[config.mk]
export PLATFORM = ihp-sg13g2
export DESIGN_NAME = stage4_mem
export DESIGN_NICKNAME = d
export VERILOG_FILES = /design/src/rtl/stage4_mem.sv
export SDC_FILE = /design/constraint.sdc
export NUM_CORES = 1
export LEC_CHECK = 0
export ABC_AREA = 1
export BUFFER_PORTS_ARGS = -buffer_cell sg13g2_buf_2
export CAP_MARGIN = 20
export CORE_MARGIN = 22
export CORE_UTILIZATION = 50
export CTS_CLUSTER_DIAMETER = 30
export DETAILED_ROUTE_END_ITERATION = 10
export PLACE_DENSITY = 0.84
export SETUP_SLACK_MARGIN = 0.4
export SYNTH_ARGS = -nofsm -noshare
export SYNTH_HDL_FRONTEND = slang
export SYNTH_SLANG_ARGS = --single-unit
[constraint.sdc]
create_clock -name clk -period 2.1 [get_ports clk]
set_input_delay 0 -clock clk [delete_from_list [all_inputs] [get_ports clk]]
set_output_delay 0 -clock clk [all_outputs]
set_load 0.05 [all_outputs]
[src/rtl/stage4_mem.sv]
// Memory-access pipeline stage: issues loads/stores to data memory over a
// req/ready handshake, extends load data, and stalls upstream while a request is open.
module stage4_mem (
  input  logic        clk,
  input  logic        reset_n,
  input  logic [31:0] alu_res,
  input  logic [31:0] rs2_val,
  input  logic [4:0]  rd_idx,
  input  logic [2:0]  funct3,
  input  logic        mem_read_enable,
  input  logic        mem_write_enable,
  input  logic        reg_write_enable,
  output logic        stall_out,
  output logic        dmem_req,
  output logic        dmem_we,
  output logic [31:0] dmem_addr,
  output logic [31:0] dmem_wdata,
  output logic [3:0]  dmem_wstrb,
  input  logic        dmem_ready,
  input  logic [31:0] dmem_rdata,
  output logic [31:0] wb_val_out,
  output logic [4:0]  rd_idx_out,
  output logic        reg_write_enable_out,
  output logic        mem_fault_out,
  output logic [31:0] fault_addr_out
);

  // Handshake: dmem_req rises the cycle after an op is captured and stays high,
  // with dmem_we/addr/wdata/wstrb frozen, up to and including the cycle in which
  // dmem_ready is sampled high; dmem_ready outside an open request is ignored.
  typedef enum logic {IDLE = 1'b0, REQ = 1'b1} state_t;

  state_t      state, state_next;
  logic        is_mem, illegal, misaligned, fault, start;
  logic [3:0]  wstrb_c;
  logic [31:0] wdata_c;
  logic [2:0]  f3_q;
  logic [1:0]  off_q;
  logic [4:0]  rd_q;
  logic        rwe_q;
  logic [31:0] lane, load_val;

  always_comb begin
    is_mem     = mem_read_enable | mem_write_enable;
    illegal    = mem_read_enable & mem_write_enable;
    misaligned = 1'b0;
    case (funct3)
      3'b000, 3'b001, 3'b010: ;
      3'b100, 3'b101:         illegal = illegal | mem_write_enable;
      default:                illegal = 1'b1;
    endcase
    case (funct3[1:0])
      2'b01:   misaligned = alu_res[0];
      2'b10:   misaligned = |alu_res[1:0];
      default: misaligned = 1'b0;
    endcase
    fault = is_mem & (illegal | misaligned);
    start = is_mem & ~fault;
    case (funct3[1:0])
      2'b00: begin
        wstrb_c = 4'b0001 << alu_res[1:0];
        wdata_c = {4{rs2_val[7:0]}};
      end
      2'b01: begin
        wstrb_c = 4'b0011 << alu_res[1:0];
        wdata_c = {2{rs2_val[15:0]}};
      end
      default: begin
        wstrb_c = 4'b1111;
        wdata_c = rs2_val;
      end
    endcase
  end

  always_comb begin
    state_next = state;
    case (state)
      IDLE: if (start) state_next = REQ;
      REQ:  if (dmem_ready) state_next = IDLE;
      default: state_next = IDLE;
    endcase
  end

  always_ff @(posedge clk) begin
    if (!reset_n) state <= IDLE;
    else          state <= state_next;
  end

  assign dmem_req  = (state == REQ);
  assign stall_out = (state == REQ);

  // Shift the addressed lane down to bit 0, then extend per access size/sign.
  always_comb begin
    lane = dmem_rdata >> {off_q, 3'b000};
    case (f3_q)
      3'b000:  load_val = {{24{lane[7]}}, lane[7:0]};
      3'b100:  load_val = {24'h0, lane[7:0]};
      3'b001:  load_val = {{16{lane[15]}}, lane[15:0]};
      3'b101:  load_val = {16'h0, lane[15:0]};
      default: load_val = dmem_rdata;
    endcase
  end

  always_ff @(posedge clk) begin
    if (!reset_n) begin
      dmem_we              <= 1'b0;
      dmem_addr            <= '0;
      dmem_wdata           <= '0;
      dmem_wstrb           <= '0;
      wb_val_out           <= '0;
      rd_idx_out           <= '0;
      reg_write_enable_out <= 1'b0;
      mem_fault_out        <= 1'b0;
      fault_addr_out       <= '0;
      f3_q                 <= '0;
      off_q                <= '0;
      rd_q                 <= '0;
      rwe_q                <= 1'b0;
    end else begin
      mem_fault_out <= 1'b0;
      case (state)
        IDLE: begin
          if (fault) begin
            mem_fault_out        <= 1'b1;
            fault_addr_out       <= alu_res;
            reg_write_enable_out <= 1'b0;
          end else if (start) begin
            dmem_we              <= mem_write_enable;
            dmem_addr            <= {alu_res[31:2], 2'b00};
            dmem_wdata           <= wdata_c;
            dmem_wstrb           <= mem_write_enable ? wstrb_c : 4'b0000;
            f3_q                 <= funct3;
            off_q                <= alu_res[1:0];
            rd_q                 <= rd_idx;
            rwe_q                <= reg_write_enable;
            reg_write_enable_out <= 1'b0;
          end else begin
            wb_val_out           <= alu_res;
            rd_idx_out           <= rd_idx;
            reg_write_enable_out <= reg_write_enable;
          end
        end
        REQ: begin
          if (dmem_ready) begin
            if (!dmem_we) begin
              wb_val_out           <= load_val;
              rd_idx_out           <= rd_q;
              reg_write_enable_out <= rwe_q;
            end else begin
              reg_write_enable_out <= 1'b0;
            end
          end
        end
        default: ;
      endcase
    end
  end

endmodule

# After elaboration in Yosys (flattened, before gate mapping)
# Index checks and enable logic that the tools add are counted.
[totals]
elab_cells = 74
regBits = 150
[op_classes]
n_mux = 25
eq_ne = 13
reduce_logical = 10
bitwise_logic = 9
n_shift = 3
[ops]
columns = ["operator", "count"]
rows = [
  ["32-bit two-way mux", 4],
  ["32-bit one-hot mux with 2 select lines", 2],
  ["32-bit one-hot mux with 4 select lines", 1],
  ["32-bit by 5-bit right shift with 16-bit output", 1],
  ["5-bit two-way mux", 4],
  ["3-bit equality test, second input constant", 4],
  ["5-bit one-hot mux with 2 select lines", 1],
  ["2-bit != test, second input constant", 4],
  ["1-bit one-hot mux with 2 select lines", 4],
  ["4-bit one-hot mux with 2 select lines", 1],
  ["1-bit two-way mux", 7],
  ["3-bit by 1-bit equality test with 1-bit output, second input constant", 2],
  ["3-bit logical NOT", 2],
  ["2-bit OR reduction", 3],
  ["4-bit two-way mux", 1],
  ["4-bit AND reduction", 1],
  ["1-bit by 2-bit << shifter with 4-bit output, first input constant", 1],
  ["2-bit by 2-bit << shifter with 4-bit output, first input constant", 1],
  ["1-bit bitwise AND", 3],
  ["3-bit by 2-bit equality test with 1-bit output, second input constant", 1],
  ["1-bit inverter", 3],
  ["1-bit OR", 3],
  ["3-bit AND reduction", 1],
  ["3-bit OR reduction", 1],
  ["other kinds (4)", 4],
]

# Longest topological paths before layout
# Gate-level depths: netlist (run 1).
[logic_depth]
depth_word = 10
mapped_depth = 12
depth_no_buf = 9

# Worst setup path before layout (run 1)
# Ideal clock, no wire load.
[synth_path]
path_type = "reg2reg"
from = "register state, in the netlist dmem_req"
to = "register wb_val_out[20]"
slack_ns = 0.933
path_stages_with_launch = 7
setup_time_ns = 0.130
arrival_time_ns = 1.037
path_cell_list = "dfrbpq_1 > buf_2 > a21oi_1 > nor2_1 > buf_4 > buf_1 > a21oi_2"
[synth_between]
elab_chain_len = 3
[synth_lines]
columns = ["item", "line_no", "source"]
rows = [
  ["from (decl)", "33", "state_t state, state_next;"],
  ["from (signal assigned)", "86", "else state <= state_next;"],
  ["1-bit inverter (no line)", "--", ""],
  ["2-bit != test (no line)", "--", ""],
  ["4-bit AND reduction (no line)", "--", ""],
  ["to (signal assigned)", "138", "wb_val_out <= alu_res;"],
  ["to (signal assigned)", "146", "wb_val_out <= load_val;"],
  ["to (decl)", "21", "output logic [31:0] wb_val_out,"],
]
# Several ways; a longest one is shown, not always the timed one.
# A chain may end at the register's enable or synchronous reset.

# Worst setup path in the final report (run 1)
[layout_path]
from = "input funct3[1]"
to = "register dmem_wdata[25]"
[layout_between]
elab_chain_len = 8
[layout_lines]
columns = ["item", "line_no", "source"]
rows = [
  ["from (decl)", "9", "input logic [2:0] funct3,"],
  ["3-bit by 1-bit equality test with 1-bit output, or another cell as far along", "47", "case (funct3)"],
  ["3-bit OR reduction / 2-bit OR reduction (equally long branches)", "47", ""],
  ["1-bit one-hot mux with 2 select lines", "47", ""],
  ["1-bit OR", "57", "fault = is_mem & (illegal | misaligned);"],
  ["1-bit bitwise AND", "57", ""],
  ["1-bit inverter (no line)", "--", ""],
  ["1-bit bitwise AND", "58", "start = is_mem & ~fault;"],
  ["3-bit AND reduction (no line)", "--", ""],
  ["to (signal assigned)", "130", "dmem_wdata <= wdata_c;"],
  ["to (decl)", "17", "output logic [31:0] dmem_wdata,"],
]
# Several ways; a longest one is shown, not always the timed one.

==> results of run 1 <==
[worst max path at each step]
stage / from / end / slack [ns] / cells after the start
global route: dmem_req / dmem_wdata[0] / 0.36 / 9
finish: funct3[1] / dmem_wdata[25] / 0.42 / 11
floorplan: dmem_req / wb_val_out[20] / 0.93 / 6
detailed placement: dmem_req / wb_val_out[19] / 0.51 / 7
global placement: dmem_req / wb_val_out[15] / 0.62 / 7
CTS: dmem_req / wb_val_out[17] / 0.51 / 7
[through the flow]
stage	instances	utilization [%]	hold slack, ns	instance area (sq um)
floorplan	1095	-	0.110	15500
global placement	1371	62.1	0.182	17600
detailed placement	1371	62.1	0.184	17600
CTS	1540	74.0	0.0000623	20900
global route	1542	74.1	0.00640	20900
finish	1542	74.1	0.0181	20900
[cells in the final DEF, fill, tap and decap left out]
master,Yosys,final
buf_2,17,261
a21oi_1,190,190
o21ai_1,156,156
dfrbpq_1,150,150
tiehi,1,150
inv_1,122,132
dlygate4sd3_1,0,110
nand2_1,99,99
buf_1,34,95
nand3_1,46,46
buf_8,14,33
nor2_1,25,24
nand2_2,22,22
a21oi_2,21,21
buf_16,3,16
a221oi_1,7,7
a22oi_1,6,6
inv_2,4,4
nand2b_1,4,4
nor2_2,2,3
buf_4,13,3
inv_4,2,2
nor2b_1,2,2
tielo,1,2
inv_16,1,1
nand4_1,1,1
mux2_1,1,1
nor2b_2,1,1
[state kept, by name (all words and copies together), names as in the netlist, 2 cells and up]
name and flops:
dmem_addr 30, wb_val_out 32, off_q 2, dmem_wstrb 4, dmem_wdata 32, rd_idx_out 5, rd_q 5, f3_q 3
fault_addr_out 32
[timing repair]
action	CTS	global route
gates resized for setup	0	3
setup buffers	0	1
hold buffers	110	0
endpoints found under the setup margin	0	13
hold endpoints to repair	149	0
[report_power, final]
group | total, W | switching, W | internal, W
sequential | 0.00427 | 0.0000962 | 0.00418
combinational | 0.00146 | 0.000981 | 0.000481
clock | 0.00329 | 0.00102 | 0.00227
total | 0.00902 | 0.00209 | 0.00693
[layout make-up]
| class | instances | area [sq um] |
|---|---|---|
| tie cells | 152 | 1100 |
| clock buffers | 49 | 1500 |
| inverters | 129 | 749 |
| fillers | 1191 | 7320 |
| multi-input cells | 583 | 5290 |
| flip-flops and latches | 150 | 7350 |
| clock inverters | 10 | 54.4 |
| repair buffers | 469 | 4900 |
[kinds of logic (layout without fill, tap and decap cells)]
group	count (synthesis)	count (layout)	share of synthesized area (%)
flip-flops	150	150	50.8
buffers and inverters	210	657	12.5
multiplexers	1	1	0.126
AND/OR/NAND/NOR	202	202	11.5
AO/OA/AOI/OAI	380	380	25.0
other	2	152	0.100
[critical path, delay by kind of cell]
| family | cells | cell delay [ns] |
|---|---|---|
| buf+inv | 7 | 1.47 |
| simple gates | 2 | 0.31 |
| compound gates | 2 | 0.14 |
[layer usage]
metal / global-route usage, % / vias up / wire length, microns
Metal1: - / 4283 / -
Metal2: 33.1 / 4187 / 22700
Metal3: 17.7 / 448 / 17900
Metal4: 1.26 / 2 / 3230
Metal5: 0 / - / 2
==> results.toml, run 1 <==
[final_layout]
nets = 1644
synthToLayoutAreaGrowth_pct = 44.9
n_antenna_cell = 0
drive_above_1_share_pct = 23.8

[grt]
grt_pass1_wl_mm = 63.9
grt_pass1_vias = 8578
grt_antenna_before_repair = 0
grt-ovfl-total = 0
grt_max_degree = 17
grtUsageTotal_pct = 12.5

[synth]
synth.most_common_cell = "a21oi_1"
ys_seq_elements = 150
yosysSeqAreaShare_pct = 50.8
synth.distinct_cells = 27
yosys_warnings = 1
synthTopCellsByArea = "dfrbpq_1 (51%), a21oi_1 (12%), o21ai_1 (9.8%), nand2_1 (5.0%), inv_1 (4.6%)"
post_synth_most_frequent_cells = "a21oi_1 (190), o21ai_1 (156), dfrbpq_1 (150)"
synth_top_cell_area_share_pct = 50.8
ys.flop_type = "dfrbpq_1"
synth_cells = 945
yosys.area.top_type = "dfrbpq_1"
netlist_area_sq_um = 14500
syn_avg_cell_area_sq_um = 15.3

[setup_path]
critPathSlowestCell = "dlygate4sd3_1"
crit-reg2reg-launch = "dmem_req"
worstPathRequired_ns = 2.34
path_cells = "dlygate4sd3_1 -> buf_2 -> buf_1 -> inv_1 -> buf_2 -> buf_1 -> nand2_1 -> nor2_1 -> a221oi_1 -> dlygate4sd3_1 -> a21oi_1"
worst-r2r-setup-slack_ns = 0.49
critPathCaptureType = "flip-flop"
slowest_delay_ns = 0.41
cp_max_fo = 8
crit_arrival_ns = 1.93
r2r-end = "dmem_wdata[0]"
worstRegToRegCells = 9
critPathLaunchType = "input port"
crit_type = "input port to flip-flop"

[timing]
fin_crit_sh_pct = 80.2
min_period_ns = 1.68
fmax_mhz = 594
slew_violations = 0
timing.slew.headroom_pct = 86.9
hold_viol = 0
tightest_slew_ns = 0.329
fin_skew_ns = 0.00897
setup_viol = 0
drv_fanout = 1
tns_ns = 0
rsz0062_at_grt = "true"
finalWorstSetupSlack_ns = 0.415

[die]
rows = 44
core-area_sq_um = 28300
die-width_microns = 214
initial_core_util_pct = 51.1
taps = 0
io-pin-count = 252
die_h_microns = 214
die_area_sq_um = 45800

[drt]
num_vias = 8920
dr.pass1.iters = 5
vias_per_cell = 5.78
drc = 0
drtIter0Drc = 658
routed_wl_mm = 43.8
drtAntennaViolNets = 0
wl_per_cell_microns = 28.4

[placement]
place_ws_ns = 0.508
io_buffers = 249
hpwl_mm = 30.4
gp_congestion = 0.590

[power]
p_total_w = 0.00902
p_leak_nw = 642
powerDensity_nw_per_um2 = 431
ir_worst_vdd_mv = 15.4

[clocking]
cts_made_buffers = 49
htree_levels = 5
clockBufferDepth = 3
cts_sinks = 150
insertion_delay_ns = 0.37
cts-root-buf = "buf_8"
clk_pin_slew_ns = 0.03
cts_tree = "built"

[min_path]
holdCritStartpoint = "dmem_rdata[30]"
hold_path_depth = 5
min_delay_worst_endpoint = "wb_val_out[30]"
hp-class = "input port to flip-flop"

[run_status]
status = "finished with violations"
violations = "fanout limit"

[job]
cap_viol_max_count = 0
Power figures use the tool's default switching activity.
==> run 2, diff against run 1 <==
- clock period: 2.1 -> 1.7 ns (I/O delays scaled with it)
==> run 2 against run 1 <==
  * The run still ends with fanout limit unresolved
  * Register-to-register slack got worse by 0.07 ns
  * Sequential cell count unchanged
  * Combinational power rose by 25%
  * Critical path depth increased by 1
  * Die area stayed put
  * Cell count is 0.58% higher
  * Via count is 1.1% higher
  * Sequential share of layout area down 0.19 points
==> results.toml, run 2 (synthesis results as in run 1) <==
[setup_path]
worst-r2r-setup-slack_ns = 0.42
path_cells = "dlygate4sd3_1 -> buf_2 -> inv_2 -> nand4_1 -> nand2_1 -> nand3_1 -> buf_2 -> inv_4 -> buf_4 -> buf_1 -> o21ai_1 -> a21oi_1"
cp_max_fo = 8
crit_path_end = "dmem_addr[13]"
critPathLaunchType = "input port"
crit_path_start = "alu_res[0]"
critPathSlowestCell = "dlygate4sd3_1"
worstPathRequired_ns = 1.94
cp_common_cell = "buf_2"
crit_buf_inv = 7
cp_top_family = "buffers and inverters"
crit-reg2reg-launch = "dmem_req"
critPathCaptureType = "flip-flop"
crit_type = "input port to flip-flop"
worstRegToRegCells = 8
slowest_delay_ns = 0.36
crit_arrival_ns = 1.54
r2r-end = "dmem_addr[13]"
cp.depth = 12

[power]
powerDensity_nw_per_um2 = 532
ir_worst_vdd_mv = 13.6
p_sw_w = 0.00263
p_total_w = 0.0112
p_int_w = 0.00857
clkPwrFrac_pct = 36.6
pwr-share-seq_pct = 47.2
combPwrFrac_pct = 16.3
p_sw_share_pct = 23.5
p_leak_nw = 641

[drt]
drc = 0
drtAntennaViolNets = 0
dr.pass1.iters = 5
vias_per_cell = 5.81
routed_wl_mm = 44.5
wl_per_cell_microns = 28.7
drtIter0Drc = 708
num_vias = 9014

[min_path]
hp-class = "input port to flip-flop"
holdCritStartpoint = "dmem_rdata[28]"

[grt]
grtUsageTotal_pct = 12.7
grt_busiest_layer = "Metal2"
global_route.usage.metal2_pct = 33.7
use_metal4_pct = 1.40
use_metal3_pct = 17.8
grt_max_degree = 17
grt_antenna_before_repair = 0
grt_pass1_vias = 8745
grt-ovfl-total = 0
grt_pass1_wl_mm = 65.1

[die]
initial_core_util_pct = 51.1
io-pin-count = 252
core-area_sq_um = 28300
taps = 0
die_area_sq_um = 45800
die-width_microns = 214
die_h_microns = 214
rows = 44

[timing]
setup_viol = 0
fin_skew_ns = 0.0267
slew_violations = 0
rsz0062_at_grt = "true"
finalWorstSetupSlack_ns = 0.403
drv_fanout = 1
fin_crit_sh_pct = 76.3
hold_viol = 0
timing.slew.headroom_pct = 90.8
min_period_ns = 1.30
tns_ns = 0
fmax_mhz = 771
tightest_slew_ns = 0.231
timing.hold.ws_ns = 0.0262

[placement]
placed_area_sq_um = 17600
io_buffers = 249
gp_congestion = 0.593
place_ws_ns = 0.253
hpwl_mm = 30.0

[clocking]
clockBufferDepth = 3
insertion_delay_ns = 0.38
cts_made_buffers = 49
htree_levels = 5
cts_sinks = 150
cts-root-buf = "buf_8"
cts_tree = "built"
clk_pin_slew_ns = 0.03

[final_layout]
nets = 1653
n_antenna_cell = 0
synthToLayoutAreaGrowth_pct = 45.7
largestRegisters = "dmem_wdata: 32 flops, fault_addr_out: 32 flops, wb_val_out: 32 flops"
final_cell_mix = "buf_2 (268), a21oi_1 (189), o21ai_1 (156), tiehi (150), dfrbpq_1 (149)"
drive_above_1_share_pct = 24.6
fin_area_sq_um = 21100
layout_commonest_cell = "buf_2"

[run_status]
violations = "fanout limit"
status = "finished with violations"

[job]
cap_viol_max_count = 0
==> run 2: cell count changes in the layout (fill, tap and decap cells not counted), moves of 2 or more <==
cell   previous run  this run
buf_2           261       268
buf_4             3         5
inv_1           132       130
inv_2             4         6
==> run 2: area by class of cell <==
cell class	count	area, sq um
timing repair buffer	478	5000
clock buffer	49	1500
sequential	150	7350
clock inverter	10	54.4
multi-input combinational	583	5300
tie	152	1100
fill	1164	7200
inverter	129	753
==> run 2: worst register-to-register path: cells and delay by family (launching register included) <==
family	cells	stage delay, ns
AND/OR/NAND/NOR	1	0.11
AO/OA/AOI/OAI	3	0.36
flip-flops	1	0.22
buffers and inverters	4	0.47
==> run 2: how the worst min path moves through the flow <==
| stage | endpoint | slack (ns) | cells after the start |
|---|---|---|---|
| 2_1_floorplan | dmem_wdata[6] | 0.11 | 2 |
| 3_3_place_gp | rd_q[0] | 0.18 | 3 |
| 3_5_place_dp | rd_q[4] | 0.19 | 3 |
| 4_1_cts | wb_val_out[3] | 0.001 | 5 |
| 5_1_grt | wb_val_out[4] | 0.02 | 7 |
| 6_report | wb_val_out[28] | 0.03 | 5 |
==> run 2: stage by stage <==
stage          instances  util (%)
3_3_place_gp        1375      62.2
3_5_place_dp        1375      62.2
2_1_floorplan       1095         -
6_report            1551      74.5
5_1_grt             1551      74.5
4_1_cts             1545      74.1
==> run 2: routing by layer <==
metal / routed length [microns] / vias up
Metal1: - / 4315
Metal2: 22900 / 4199
Metal3: 17900 / 494
Metal4: 3550 / 6
Metal5: 31 / -
==> run 2: power by group through the flow <==
stage	combinational, W	clock, W	sequential (W)
after detailed placement	0.00158	0	0.00530
final	0.00183	0.00409	0.00528
after floorplan	0.000693	0	0.00573
after CTS	0.00175	0.00408	0.00527
after global placement	0.00155	0	0.00529
after global routing	0.00195	0.00428	0.00530
==> run 2: what timing repair did <==
item                                   CTS  global route
endpoints found under the hold margin  147             2
setup buffers                            2             4
resized for setup                        3            19
setup endpoints to repair               34            42
hold buffers                           109             2
pin swaps                                1             0
